$ cat src/rtl/uart_receiver.sv
// UART receive FSM: 2-flop synchronizer, mid-bit sampling of 8N-even-parity-1 frames,
// FIFO write strobe plus one-cycle parity/frame/overrun pulses.
module uart_receiver #(
  parameter int unsigned CLOCK_FREQ = 50_000_000,
  parameter int unsigned BAUD       = 9600
) (
  input  logic       clk,
  input  logic       rst,
  input  logic       receive_wire,
  input  logic       fifo_full,
  output logic       fifo_write,
  output logic [7:0] data_out,
  output logic       parity_error,
  output logic       frame_error,
  output logic       overrun,
  output logic       state_busy
);
  localparam int unsigned CPB  = CLOCK_FREQ / BAUD;
  localparam int unsigned HALF = CPB / 2;
  localparam logic [31:0] CPB_M1  = 32'(CPB - 1);
  localparam logic [31:0] HALF_M1 = 32'(HALF - 1);

  typedef enum logic [2:0] {IDLE, START, DATA, PARITY, STOP} state_e;

  logic [1:0]  sync_q;
  state_e      state_q, state_d;
  logic [31:0] cnt_q, cnt_d;
  logic [2:0]  bit_idx_q, bit_idx_d;
  logic [7:0]  shift_q, shift_d;
  logic        par_q, par_d;
  logic        wr_q, wr_d;
  logic [7:0]  dout_q, dout_d;
  logic        perr_q, perr_d;
  logic        ferr_q, ferr_d;
  logic        ovr_q, ovr_d;
  logic        rx_s;

  assign rx_s = sync_q[1];

  // Synchronizer idles high so reset never looks like a start bit.
  always_ff @(posedge clk or posedge rst) begin
    if (rst) sync_q <= 2'b11;
    else     sync_q <= {sync_q[0], receive_wire};
  end

  always_ff @(posedge clk or posedge rst) begin
    if (rst) begin
      state_q   <= IDLE;
      cnt_q     <= '0;
      bit_idx_q <= '0;
      shift_q   <= '0;
      par_q     <= 1'b0;
      wr_q      <= 1'b0;
      dout_q    <= '0;
      perr_q    <= 1'b0;
      ferr_q    <= 1'b0;
      ovr_q     <= 1'b0;
    end else begin
      state_q   <= state_d;
      cnt_q     <= cnt_d;
      bit_idx_q <= bit_idx_d;
      shift_q   <= shift_d;
      par_q     <= par_d;
      wr_q      <= wr_d;
      dout_q    <= dout_d;
      perr_q    <= perr_d;
      ferr_q    <= ferr_d;
      ovr_q     <= ovr_d;
    end
  end

  always_comb begin
    state_d   = state_q;
    cnt_d     = cnt_q + 32'd1;
    bit_idx_d = bit_idx_q;
    shift_d   = shift_q;
    par_d     = par_q;
    wr_d      = 1'b0;
    dout_d    = dout_q;
    perr_d    = 1'b0;
    ferr_d    = 1'b0;
    ovr_d     = 1'b0;
    case (state_q)
      IDLE: begin
        cnt_d     = '0;
        bit_idx_d = '0;
        if (!rx_s) state_d = START;
      end
      START: begin
        if (cnt_q == HALF_M1) begin
          cnt_d   = '0;
          state_d = rx_s ? IDLE : DATA;
        end
      end
      DATA: begin
        if (cnt_q == CPB_M1) begin
          cnt_d              = '0;
          shift_d[bit_idx_q] = rx_s;
          bit_idx_d          = bit_idx_q + 3'd1;
          if (bit_idx_q == 3'd7) state_d = PARITY;
        end
      end
      PARITY: begin
        if (cnt_q == CPB_M1) begin
          cnt_d   = '0;
          par_d   = rx_s;
          state_d = STOP;
        end
      end
      STOP: begin
        // Leave mid-stop-bit so a back-to-back start edge is caught on time.
        if (cnt_q == CPB_M1) begin
          cnt_d   = '0;
          state_d = IDLE;
          if (!rx_s)                 ferr_d = 1'b1;
          else if (^{shift_q, par_q}) perr_d = 1'b1;
          else if (fifo_full)        ovr_d  = 1'b1;
          else begin
            wr_d   = 1'b1;
            dout_d = shift_q;
          end
        end
      end
      default: begin
        state_d = IDLE;
        cnt_d   = '0;
      end
    endcase
  end

  assign fifo_write   = wr_q;
  assign data_out     = dout_q;
  assign parity_error = perr_q;
  assign frame_error  = ferr_q;
  assign overrun      = ovr_q;
  assign state_busy   = (state_q != IDLE);
endmodule

$ cat config.mk
export PLATFORM = ihp-sg13g2
export DESIGN_NAME = uart_receiver
export DESIGN_NICKNAME = d
export VERILOG_FILES = /design/src/rtl/uart_receiver.sv
export SDC_FILE = /design/constraint.sdc
export NUM_CORES = 1
export LEC_CHECK = 0
export ABC_AREA = 1
export BUFFER_PORTS_ARGS = -buffer_cell sg13g2_buf_2
export CORE_ASPECT_RATIO = 2
export CORE_MARGIN = 20
export CORE_UTILIZATION = 45
export CTS_CLUSTER_SIZE = 5
export DETAILED_ROUTE_END_ITERATION = 8
export GPL_ROUTABILITY_DRIVEN = 0
export HOLD_SLACK_MARGIN = 0.12
export PLACE_DENSITY = 0.66
export REMOVE_ABC_BUFFERS = 1
export SYNTH_ARGS = -nofsm -noshare
export SYNTH_HDL_FRONTEND = slang
export SYNTH_SLANG_ARGS = --single-unit
$ cat constraint.sdc
create_clock -name clk -period 1.6 [get_ports clk]
set_input_delay 0.08 -clock clk [delete_from_list [all_inputs] [get_ports clk]]
set_output_delay 0.08 -clock clk [all_outputs]
set_load 0.03 [all_outputs]
### After elaboration in Yosys (flattened, before gate mapping)

Cells that the tools add are included.

* bits in registers: 61
* output and inout bits: 13

* add/sub/neg operators: 2
* order comparisons: 2
* equal/unequal tests: 13
* muxes and demuxes: 33
* bitwise gates (word level): 2
* reduce and logical (&&, ||, !) cells: 11

Operator list (count)
* 2-to-1 mux 32 bit: 2
* case mux 32 bit (2 select lines): 1
* adder 32 x 1 -> 32 bit (second input constant): 1
* equality test 32 x 12 -> 1 bit (second input constant): 1
* equality test 32 x 13 -> 1 bit (second input constant): 1
* 2-to-1 mux 3 bit: 7
* 2-to-1 mux 1 bit: 18
* case mux 3 bit (5 select lines): 1
* != test 2 bit (second input constant): 6
* parity 9 bit: 1
* bitwise mux 8 bit: 1
* equality test 3 x 2 -> 1 bit (second input constant): 2
* equality test 3 bit (second input constant): 2
* case mux 3 bit (2 select lines): 1
* AND reduction 2 bit: 3
* AND reduction 6 bit: 1
* AND reduction 5 bit: 1
* less-than comparator 3 x 4 -> 1 bit (second input constant): 1
* adder 3 x 1 -> 3 bit (second input constant): 1
* demux 1 bit (select 3 bit): 1
* equality test 3 x 1 -> 1 bit (second input constant): 1
* greater-or-equal comparator 3 x 1 -> 1 bit (second input constant): 1
* zero test 3 bit: 1
* nonzero test 3 bit: 1
* 5 further kinds: 6

### Longest topological paths before layout

Gate-level depths: netlist of run 1.

* depth in word-level cells: 5
* depth in mapped cells: 12
* mapped depth without buffers: 12

### Least setup slack after synthesis of run 1

No wires, ideal clock.

* path kind: reg2reg
* start: reg cnt_q[0]
* end: reg cnt_q[29]
* arrival: 1.393 ns
* required time: 1.482 ns
* slack: 0.089 ns
* cell stages (with the launch flop): 11
* path buffers: 0
* path through: dfrbpq_1 > nand2_2 > nor3_2 > nand4_1 > nor3_2 > nand3_1 > nor3_2 > nand3_1 > nor3_2 > nor2b_1 > nor2_2

* cells in the longest elaborated chain, start to end: 3

RTL lines
* start, declared: RTL line 27 `logic [31:0] cnt_q, cnt_d;`
* start signal, assigned: RTL line 60 `cnt_q <= cnt_d;`
* adder 32 x 1 -> 32 bit, or another cell as far along: RTL line 74 `cnt_d = cnt_q + 32'd1;`
* 2-to-1 mux 32 bit (on tied branches)
* case mux 32 bit (2 select lines) *: RTL line 83 `case (state_q)`
* via cnt_d[29]: RTL line 27

The timed path passes the listed nets; every way through them passes the cells marked *.
A chain may end at the register's enable or synchronous reset.

### Worst setup path in the final report of run 1

* start: reg cnt_q[1]
* end: reg cnt_q[28]

The elaborated chain is that of the path after synthesis.

==> results of run 1 <==
-- per-stage QoR --
| stage | hold WS, ps | setup slack (ps) |
|---|---|---|
| after global placement | 184.1 | 21.88 |
| after CTS | 191.6 | 4.499 |
| final | 191.4 | -21.97 |
| after global routing | 200.1 | -126.2 |
| after floorplan | 130.8 | 10.17 |
| after detailed placement | 184.2 | -38.62 |
-- registers in the layout, indices dropped and copies added (netlist names) --
name,count
data_out,8
frame_error,1
cnt_q,32
bit_idx_q,3
par_q,1
state_q,3
overrun,1
sync_q,2
parity_error,1
shift_q,8
fifo_write,1
-- final cells by class --
class                   count  area share [%]
flip-flops and latches     61           44.13
multi-input cells         220           31.84
clock buffers              17           11.05
repair buffers             65           8.215
inverters                  55           4.522
clock inverters             3          0.2408
-- placed cells by master (no fill, tap or decap), drive strengths merged --
cell and instances:
nand3b 1, nand2b 1, inv 58, a21o 1, nor2 52, dlygate4sd3 3
a21oi 20, nor3 38, and2 1, dfrbpq 61, nand3 14, nor2b 9
o21ai 8, nand4 9, buf 79, xor2 1, a22oi 1, mux2 8
xnor2 8, nor4 4, nand2 44
-- cell families (layout without fill, tap and decap cells) --
family | Yosys count | after routing | share of synthesized area, %
and+or+nand+nor | 173 | 173 | 27.49
DFF | 61 | 61 | 56.04
buffers and inverters | 58 | 140 | 6.091
muxes | 8 | 8 | 2.722
AOI/OAI and AO/OA | 30 | 30 | 5.205
xor gates and xnor gates | 9 | 9 | 2.450
-- how the worst min path moves through the flow --
stage	slack, ps	start	endpoint
2_1_floorplan	130	receive_wire	sync_q[0]
3_3_place_gp	180	sync_q[0]	sync_q[1]
3_5_place_dp	180	sync_q[0]	sync_q[1]
4_1_cts	190	sync_q[0]	sync_q[1]
5_1_grt	200	sync_q[0]	sync_q[1]
6_report	190	sync_q[0]	sync_q[1]
-- critical path, delay by kind of cell, from the launching register on --
| kind | cells | cell delay, ps |
|---|---|---|
| simple gates | 10 | 1200 |
| flops | 1 | 190 |
| buf+inv | 1 | 120 |
-- where the power goes --
group          internal (µW)  switching [µW]
sequential              2160            34.2
clock                   1500             548
combinational            140             320
-- per-layer routing --
layer	wire length, µm	share of wire [%]	global-route usage (%)
Metal5	21	0.22	0
Metal4	539	5.7	0
Metal3	3103	33	7.277
Metal2	5804	61	19.31
-- what timing repair did --
action | in CTS | in global routing
setup buffers | 0 | 17
hold buffers | 3 | 0
pin swaps | 0 | 14
setup endpoints to repair | 10 | 32
resized for setup | 1 | 37
endpoints found under the hold margin | 5 | 0
cloned | 0 | 0
==> summary.md, run 1 <==
| Metric | Value |
|---|---|
| Core Box Area | approximately 0.012 mm² |
| # IOs | 17 |
| Multi-input gate area in the final layout | approximately 0.0022 mm² |
| Port bufs | 16 |
| Tot GR Track Use | 6.198% |
| Total Wirelength | roughly 9500 µm |
| Yosys reg bits | roughly 60 |
| Largest net degree at the start of global routing | 17 |
| Mean routed wirelength per cell | 22.49 µm |
| Die Y | 194.0 µm |
| Final HPWL DP | approximately 7200 µm |
| Clock Path Buffers | 2 |
| # rows | 40 |
| Min setup slack post-route | -21.97 ps |
| Outcome | complete, but fails checks |
| Yosys top cell by area | dfrbpq_1 |
| Power per Cell Area | around 690 mW/mm² |
| CTS buffer count | 17 |
| Number of global-route vias before repair | 2378 |
| Non-Filler Instances | 421 |
| Slowest cell on crit path | nor3_2 |
| Mapped Cells | approximately 340 |
| Top cell by count, worst path | nor3_2 |
| Die area | 0.02269 mm² |
| Drt via density | just under 6 |
| Sequential share of the synthesized area | 56.04% |
| First-pass GRT wire length | 15040 µm |
| Max Slew Vio Count | 0 |
| Register area | roughly 0.0030 mm² |
| Mapped Area | about 0.0053 mm² |
| Yosys warns | 1 |
| Router iterations before antenna repair | 4 |
| ANT nets after route | 0 |
| Initial DRC count | between 100 and 150 |
| Critical path data required time | about 1800 ps |
| Grt ovf | 0 |
| Share of cells above drive strength 1 | roughly a fifth |
| CTS Sinks | just over 60 |
| Crit path largest cell delay | approximately 200 ps |
| Main synth FF type | dfrbpq_1 |
| Cells along the critical path | nand2_2 -> nor3_2 -> nand4_1 -> nor3_2 -> buf_1 -> nand4_1 -> nor3_2 -> nand3_1 -> nand2_1 -> nand2_2 -> nor2_2 |
| Post-synth top cells | 61 x dfrbpq_1, 54 x inv_1, 51 x nor2_1 |
| Worst-Margin Slew | around 270 ps |
| Depth of the worst hold-timing path | 0 |
| Crit path kind | reg2reg |
| Critical Path Start | cnt_q[1] |
| R2r setup slk | -20 ps |
| Worst setup endpoint | cnt_q[28] |
| CTS H-tree lvls | 4 |
| DP Area | about 0.0057 mm² |
| FMAX | 0.6165 GHz |
| Final worst path period need | between 1500 and 2000 ps |
| Initial antenna violation count | 0 |
| Filler cells | 625 |
| Pwr Total | roughly 4700 µW |
| Failing checks | max-fanout violations, negative setup slack |
| CP max FO | 6 |
| CP Capture Type | register |
| Finished Cell Area | ~0.0068 mm² |
| Vias | between 2000 and 3000 |
| Post-placement cell count | roughly 380 |
| Die X | between 100 and 150 µm |
| Reg2Reg Depth | 11 |
| Distinct cells, synth | 25 |
| CTS root buf | buf_8 |
| Tap Cells | 0 |
| Clock transition at path regs | about 30 ps |
| Area Overhead vs Synth | 27.15% |
| # DRC | 0 |
| Critical register-to-register path startpoint | cnt_q[1] |
| Top cell type's share of synthesized area | between 50% and 60% |
| Setup Total Neg Slack | -27.15 ps |
| Syn_area_per_cell | 15.73 µm² |
| Crit path arrival time | between 1500 and 2000 ps |
| Leakage | 0.3451 µW |
| Initial core utilization | ~46% |
| Max VDD drop | about 0.0057 V |
| Hold crit path type | reg2reg |
| Worst setup SP type | register |
| Worst r2r dst | cnt_q[28] |
| Final hold violation count | 0 |
| TritonCTS clock tree | done |
| Slew headroom | between 80% and 90% |
| Max-fanout violation count | 1 |
| Nets | approximately 420 |
| Fin util | 58.39% |
| Antenna diode count | 0 |
| Area contributors post-synth | dfrbpq_1 56%, nor2_1 6.9%, nand2_1 5.9%, nor3_1 5.6%, inv_1 5.5% |
| Clock Latency Late Sink | 290 ps |
| Maxcap violations | 0 |
| Final setup viols | 3 |
| Period Utilization, post-route | 101.4% |
| Most numerous cell in the Yosys netlist | dfrbpq_1 |
| Clock Skews | around 5.4 ps |
| RSZ-0062 raised after global routing | true |
Note: power is estimated with default switching activity, not from simulation.
==> run 2: changes to the inputs <==
Settings changed: REMOVE_ABC_BUFFERS 1 to not set.
==> run 2 against run 1 <==
Effect of this change: global-route usage rose by 0.12 points; worst setup slack improved by 35 ps; clock skew rose by 0.56 ps; final area rose by 0.56%; non-clock buffer count rose by 7; combinational power fell by 4.8%; critical endpoint is now data_out[2]; the flow finishes with violations (max-fanout violations).
==> summary.md, run 2 (same netlist as run 1, synthesis figures left out) <==
| Metric | Value |
|---|---|
| Outcome | complete, but fails checks (unchanged) |
| Failing checks | max-fanout violations (was max-fanout violations, negative setup slack) |
| Router iterations before antenna repair | 4 (unchanged) |
| TritonCTS clock tree | done (unchanged) |
| Max-fanout violation count | 1 (unchanged) |
| Hold crit path type | in2async (was reg2reg) |
| First-pass GRT wire length | 15110 µm (was 15040 µm) |
| Area Overhead vs Synth | 27.87% (was 27.15%) |
| CP max FO | 8 (was 6) |
| Die X | 117.0 µm (unchanged) |
| Max Slew Vio Count | 0 (unchanged) |
| CTS buffer count | 17 (unchanged) |
| Initial core utilization | 45.92% (unchanged) |
| Net count after synthesis | about 340 |
| Most common cell after layout, fill and taps aside | dfrbpq_1 (unchanged) |
| Biggest register | cnt_q (unchanged) |
| Die Y | 194.0 µm (unchanged) |
| Clock Skews | 5.988 ps (was 5.427 ps) |
| Sw Share | 18.79% (was 19.20%) |
| DP Area | 0.005748 mm² (was 0.005688 mm²) |
| Final setup viols | 0 (was 3) |
| Crit path arrival time | 1760 ps (was 1790 ps) |
| CTS H-tree lvls | 4 (unchanged) |
| Tap Cells | 0 (unchanged) |
| Mean routed wirelength per cell | 22.60 µm (was 22.49 µm) |
| Reg2Reg Depth | 10 (was 11) |
| Initial DRC count | 118 (was 131) |
| Total Wirelength | 9672 µm (was 9468 µm) |
| CTS root buf | buf_8 (unchanged) |
| Die area | 0.02269 mm² (unchanged) |
| Max reg flops | 32 (unchanged) |
| Filler cells | 615 (was 625) |
| Port bufs | 16 (unchanged) |
| Fin util | 58.72% (was 58.39%) |
| CTS Sinks | 61 (unchanged) |
| Drt via density | 5.974 (was 5.955) |
| Worst setup SP type | register (unchanged) |
| Finished Cell Area | 0.006819 mm² (was 0.006780 mm²) |
| Slew headroom | 89.51% (was 89.19%) |
| Initial antenna violation count | 0 (unchanged) |
| Commonest cells after routing, fill and taps aside | 49 x dfrbpq_1, 48 x inv_1, 48 x buf_1 (was 59 x dfrbpq_1, 54 x inv_1, 41 x buf_1) |
| Worst-Margin Slew | 263.0 ps (was 271.1 ps) |
| Clock Path Buffers | 2 (unchanged) |
| Clock Power Share | 43.5% (about the same) |
| Crit path kind | reg2reg (unchanged) |
| Final hold violation count | 0 (unchanged) |
| ANT nets after route | 0 (unchanged) |
| Flop pwr share | 47.1% (was 46.7%) |
| Non-Filler Instances | 428 (was 421) |
| # rows | 40 (unchanged) |
| Period Utilization, post-route | 99.16% (was 101.4%) |
| Grt ovf | 0 (unchanged) |
| Nets | 431 (was 424) |
| Critical path data required time | 1770 ps (about the same) |
| Int Pwr | 3795 µW (was 3796 µW) |
| Antenna diode count | 0 (unchanged) |
| Largest net degree at the start of global routing | 17 (unchanged) |
| RSZ-0062 raised after global routing | true (unchanged) |
| Maxcap violations | 0 (unchanged) |
| Final HPWL DP | 7533 µm (was 7162 µm) |
| FMAX | 0.6303 GHz (was 0.6165 GHz) |
| Post-placement cell count | 389 (was 382) |
| Leakage | 0.3443 µW (was 0.3451 µW) |
| Final worst path period need | 1587 ps (was 1622 ps) |
| Clock transition at path regs | 30 ps (about the same) |
| Clock Latency Late Sink | 290 ps (about the same) |
| # IOs | 17 (unchanged) |
| # DRC | 0 (unchanged) |
| Logic pwr share | 9.4% (was 9.8%) |
| Max VDD drop | 0.007478 V (was 0.005712 V) |
| Number of global-route vias before repair | 2362 (was 2378) |
| Share of cells above drive strength 1 | 20.56% (was 19.24%) |
| Switching power | 878.1 µW (was 902.4 µW) |
| Core Box Area | 0.01161 mm² (unchanged) |
| Vias | 2557 (was 2507) |
| CP Capture Type | register (unchanged) |
| Tot GR Track Use | 6.321% (was 6.198%) |
| Power per Cell Area | 685.4 mW/mm² (was 693.0 mW/mm²) |
==> run 2: changes by cell type in the layout (fill, tap and decap cells not counted), sizes merged <==
cell / change
buf: +8
dlygate4sd3: -1
==> run 2: power by group through the flow <==
stage,combinational (µW),clock [µW],sequential [µW]
5_1_grt,484,2140,2210
3_3_place_gp,392,0,2210
6_report,439,2030,2200
4_1_cts,396,2070,2190
2_1_floorplan,258,0,2200
3_5_place_dp,392,0,2210
==> run 2: per-stage QoR <==
step / hold WS (ps) / setup TNS [ps] / total power (µW) / worst slack [ps]
after floorplan: 130.8 / 0 / 2457 / 88.58
after global placement: 185.1 / -1014 / 2597 / -135.1
after detailed placement: 188.1 / -2360 / 2601 / -213.4
after CTS: 136.1 / 0 / 4656 / 10.14
after global routing: 151.0 / -1362 / 4827 / -126.2
final: 147.1 / 0 / 4673 / 13.38
==> run 2: cell type report <==
type,instances,area (µm²),share of cell area [%]
repair buffers,72,615.1,9.021
flip-flops and latches,61,3010,44.15
multi-input cells,220,2110,30.95
clock buffers,17,749.3,10.99
clock inverters,3,16.33,0.2395
inverters,55,317.5,4.657
==> run 2: worst max-delay path: stages (launching register included) <==
cell      delay [ps]
dfrbpq_2         190
buf_1             80
nor4_1           190
nand3_1          150
nand3b_1         170
buf_1            110
nor3_2           150
nand2_2           80
nor2_2            90
buf_8            100
mux2_1           160
==> run 2: final timing paths <==
kind                            startpoint           to  slack, ps
worst max register to register    cnt_q[3]  data_out[2]         10
min in group clk                 sync_q[0]    sync_q[1]        190
worst min register to register   sync_q[0]    sync_q[1]        190
max in group asynchronous              rst   shift_q[0]        970
worst min-delay path                   rst    sync_q[0]        150
worst max-delay path              cnt_q[3]  data_out[2]         10
==> run 2: per-layer routing <==
layer / wire length, µm / up-vias / global-route usage, %
Metal3: 3005 / 88 / 6.886
Metal4: 523 / 0 / 0.04301
Metal1: - / 1329 / -
Metal5: 0 / - / 0
Metal2: 6143 / 1140 / 20.39
==> run 2: repair_timing <==
| action | CTS | global route |
|---|---|---|
| gates cloned | 0 | 0 |
| pin swaps | 4 | 10 |
| gates resized for setup | 6 | 36 |
| setup buffers | 2 | 15 |
| hold endpoints to repair | 5 | 0 |
| setup endpoints to repair | 25 | 30 |
| hold buffers | 2 | 0 |
==> run 3: changes to the inputs <==
Settings changed: ABC_AREA 1 to not set.
==> run 3 against run 2 <==
Effect of this change: the run still ends with max-fanout violations unresolved; via count down 11%; non-clock buffer count down 15; first-iteration DRC count up 40%; die area up 2.6%; synthesized cell count down 12%; critical path depth down 1; clock-buffer cell count unchanged; critical endpoint is now bit_idx_q[1]; highest routed layer is now Metal5.
==> summary.md, run 3 <==
| Metric | Value |
|---|---|
| Clock Skews | 6.957 ps (was 5.988 ps) |
| Period Utilization, post-route | 91.18% (was 99.16%) |
| Final hold violation count | 0 (unchanged) |
| Max Slew Vio Count | 0 (unchanged) |
| First-pass GRT wire length | 14390 µm (was 15110 µm) |
| Commonest cells after routing, fill and taps aside | 61 x dfrbpq_1, 40 x nor2_1, 30 x buf_1 (was 49 x dfrbpq_1, 48 x inv_1, 48 x buf_1) |
| Max reg flops | 32 (unchanged) |
| Most numerous cell in the Yosys netlist | dfrbpq_1 (unchanged) |
| CTS buffer count | 17 (unchanged) |
| Clock transition at path regs | 30 ps (about the same) |
| Initial antenna violation count | 0 (unchanged) |
| Main synth FF type | dfrbpq_1 (unchanged) |
| Net count after synthesis | 301 (was 343) |
| Tap Cells | 0 (unchanged) |
| Crit path arrival time | 1630 ps (was 1760 ps) |
| Die area | 0.02328 mm² (was 0.02269 mm²) |
| Top cell type's share of synthesized area | 54.07% (was 56.04%) |
| CP max FO | 6 (was 8) |
| R2r setup slk | 140 ps (was 10 ps) |
| Max-fanout violation count | 1 (unchanged) |
| Post-placement cell count | 337 (was 389) |
| Total Wirelength | 8982 µm (was 9672 µm) |
| Critical register-to-register path startpoint | cnt_q[2] (was cnt_q[3]) |
| Final setup viols | 0 (unchanged) |
| Grt ovf | 0 (unchanged) |
| Worst r2r dst | bit_idx_q[1] (was data_out[2]) |
| Slew headroom | 90.37% (was 89.51%) |
| Non-Filler Instances | 363 (was 428) |
| Area contributors post-synth | dfrbpq_1 54%, xor2_1 5.5%, mux2_1 5.3%, nor2_1 5.3%, xnor2_1 4.5% (was dfrbpq_1 56%, nor2_1 6.9%, nand2_1 5.9%, nor3_1 5.6%, inv_1 5.5%) |
| CTS root buf | buf_8 (unchanged) |
| Number of global-route vias before repair | 2241 (was 2362) |
| FMAX | 0.6855 GHz (was 0.6303 GHz) |
| Multi-input gate area in the final layout | 0.002328 mm² (was 0.002110 mm²) |
| Tot GR Track Use | 5.710% (was 6.321%) |
| Clock Path Buffers | 2 (unchanged) |
| Largest net degree at the start of global routing | 17 (unchanged) |
| Mapped Area | 0.005527 mm² (was 0.005333 mm²) |
| Critical path data required time | 1770 ps (about the same) |
| CTS Sinks | 61 (unchanged) |
| Yosys reg bits | 61 (unchanged) |
| Most Crowded Layer GR | Metal2 (unchanged) |
| Nets | 366 (was 431) |
| Core Box Area | 0.01176 mm² (was 0.01161 mm²) |
| Biggest register | cnt_q (unchanged) |
| Outcome | complete, but fails checks (unchanged) |
| Final worst path period need | 1459 ps (was 1587 ps) |
| Worst-Margin Slew | 241.5 ps (was 263.0 ps) |
| Final HPWL DP | 6866 µm (was 7533 µm) |
| Failing checks | max-fanout violations (unchanged) |
| Hold crit path type | in2async (unchanged) |
| Worst setup SP type | register (unchanged) |
| Pwr Total | 4485 µW (was 4673 µW) |
| Router iterations before antenna repair | 4 (unchanged) |
| TritonCTS clock tree | done (unchanged) |
| Metal3 GRT Util | 6.545% (was 6.886%) |
| Die X | 118.4 µm (was 117.0 µm) |
| Metal2 Usage GRT | 17.52% (was 20.39%) |
| Sequential share of the synthesized area | 54.07% (was 56.04%) |
| Register area | 0.002988 mm² (was 0.003010 mm²) |
| Syn_area_per_cell | 18.61 µm² (was 15.73 µm²) |
| Filler cells | 632 (was 615) |
| CTS H-tree lvls | 4 (unchanged) |
| Power per Cell Area | 675.6 mW/mm² (was 685.4 mW/mm²) |
| # DRC | 0 (unchanged) |
| Die Y | 196.7 µm (was 194.0 µm) |
| Drt via density | 6.234 (was 5.974) |
| Reg2Reg Depth | 9 (was 10) |
| Distinct cells, synth | 29 (was 25) |
| Antenna diode count | 0 (unchanged) |
| CP Capture Type | register (unchanged) |
| ANT nets after route | 0 (unchanged) |
| Mean routed wirelength per cell | 24.74 µm (was 22.60 µm) |
| Mapped Cells | 297 (was 339) |
| # IOs | 17 (unchanged) |
| Vias | 2263 (was 2557) |
| Maxcap violations | 0 (unchanged) |
| Max VDD drop | 0.005485 V (was 0.007478 V) |
| Clock Latency Late Sink | 290 ps (about the same) |
| Crit path kind | reg2reg (unchanged) |
| Leakage | 0.3627 µW (was 0.3443 µW) |
| # rows | 40 (unchanged) |
| Initial DRC count | 165 (was 118) |
| Yosys warns | 1 (unchanged) |
| Post-synth top cells | 61 x dfrbpq_1, 40 x nor2_1, 21 x xor2_1 (was 61 x dfrbpq_1, 54 x inv_1, 51 x nor2_1) |
| Initial core utilization | 47.01% (was 45.92%) |
| Yosys top cell by area | dfrbpq_1 (unchanged) |
| Port bufs | 16 (unchanged) |
| Most common cell after layout, fill and taps aside | dfrbpq_1 (unchanged) |
| Share of cells above drive strength 1 | 13.77% (was 20.56%) |
| Metal4 usage | 0.1819% (was 0.04301%) |
| Area Overhead vs Synth | 20.12% (was 27.87%) |
-- run 3: cell types whose count changed in the layout (fill, tap and decap cells not counted), sizes merged, moves of 11 or more --
| cell | delta |
|---|---|
| nor3 | -29 |
| inv | -43 |
| a21oi | -11 |
| nand2 | -24 |
| xor2 | +20 |
| buf | -15 |
| nor2 | -11 |
-- run 3: layout make-up --
class | count | share of cell area, %
Inverter | 12 | 0.9839
Multi-Input combinational cell | 213 | 35.06
Sequential cell | 61 | 45.01
Timing Repair Buffer | 57 | 7.406
Clock buffer | 17 | 11.29
Clock inverter | 3 | 0.2460
-- run 3: layer usage --
layer / vias to the layer above / wire length (µm)
Metal4: 2 / 446
Metal5: - / 11
Metal3: 45 / 2927
Metal1: 1206 / -
Metal2: 1010 / 5596
-- run 3: worst max-delay path by stage --
stage,from,cells past startpoint,slack (ps),endpoint
6_report,cnt_q[2],9,140,bit_idx_q[1]
5_1_grt,cnt_q[3],7,-2,cnt_q[31]
4_1_cts,cnt_q[2],7,90,cnt_q[31]
3_5_place_dp,cnt_q[2],7,110,cnt_q[31]
3_3_place_gp,cnt_q[2],7,110,cnt_q[31]
2_1_floorplan,rst,1,240,bit_idx_q[0]
-- run 3: logic make-up (layout without fill, tap and decap cells) --
family	after synthesis	after routing	share of synthesized area, %
simple gates	136	136	22.98
mux	16	16	5.253
buf+inv	23	89	3.841
compound gates	23	23	3.874
flops	61	61	54.07
xor+xnor	38	38	9.980
-- run 3: metrics by stage --
step	instance area (µm²)	utilization, %	hold WS [ps]	worst slack (ps)	setup TNS (ps)
floorplan	5527	-	130.8	236.7	0
global placement	5806	49.38	184.2	113.7	0
detailed placement	5806	49.38	184.2	108.6	0
CTS	6604	56.17	181.8	88.26	0
global route	6639	56.47	195.1	-1.628	-1.628
finish	6639	56.47	186.0	141.2	0
-- run 3: worst max-delay path, cell delays in order (launching register included) --
cell	delay, ps
dfrbpq_1	220
and4_2	230
buf_2	120
nand4_1	140
nor3_2	230
buf_1	130
buf_1	70
a21oi_1	60
a221oi_1	100
inv_1	50
-- run 3: repair_timing --
| item | in CTS | in global routing |
|---|---|---|
| setup buffers | 0 | 4 |
| endpoints found under the setup margin | 0 | 9 |
| resized for setup | 0 | 3 |
| hold buffers | 2 | 0 |
| endpoints found under the hold margin | 3 | 0 |
-- run 3: where the power goes --
group / total (µW) / switching [µW] / internal, µW
sequential: 2240 / 66.1 / 2180
combinational: 206 / 110 / 95.4
clock: 2040 / 540 / 1500
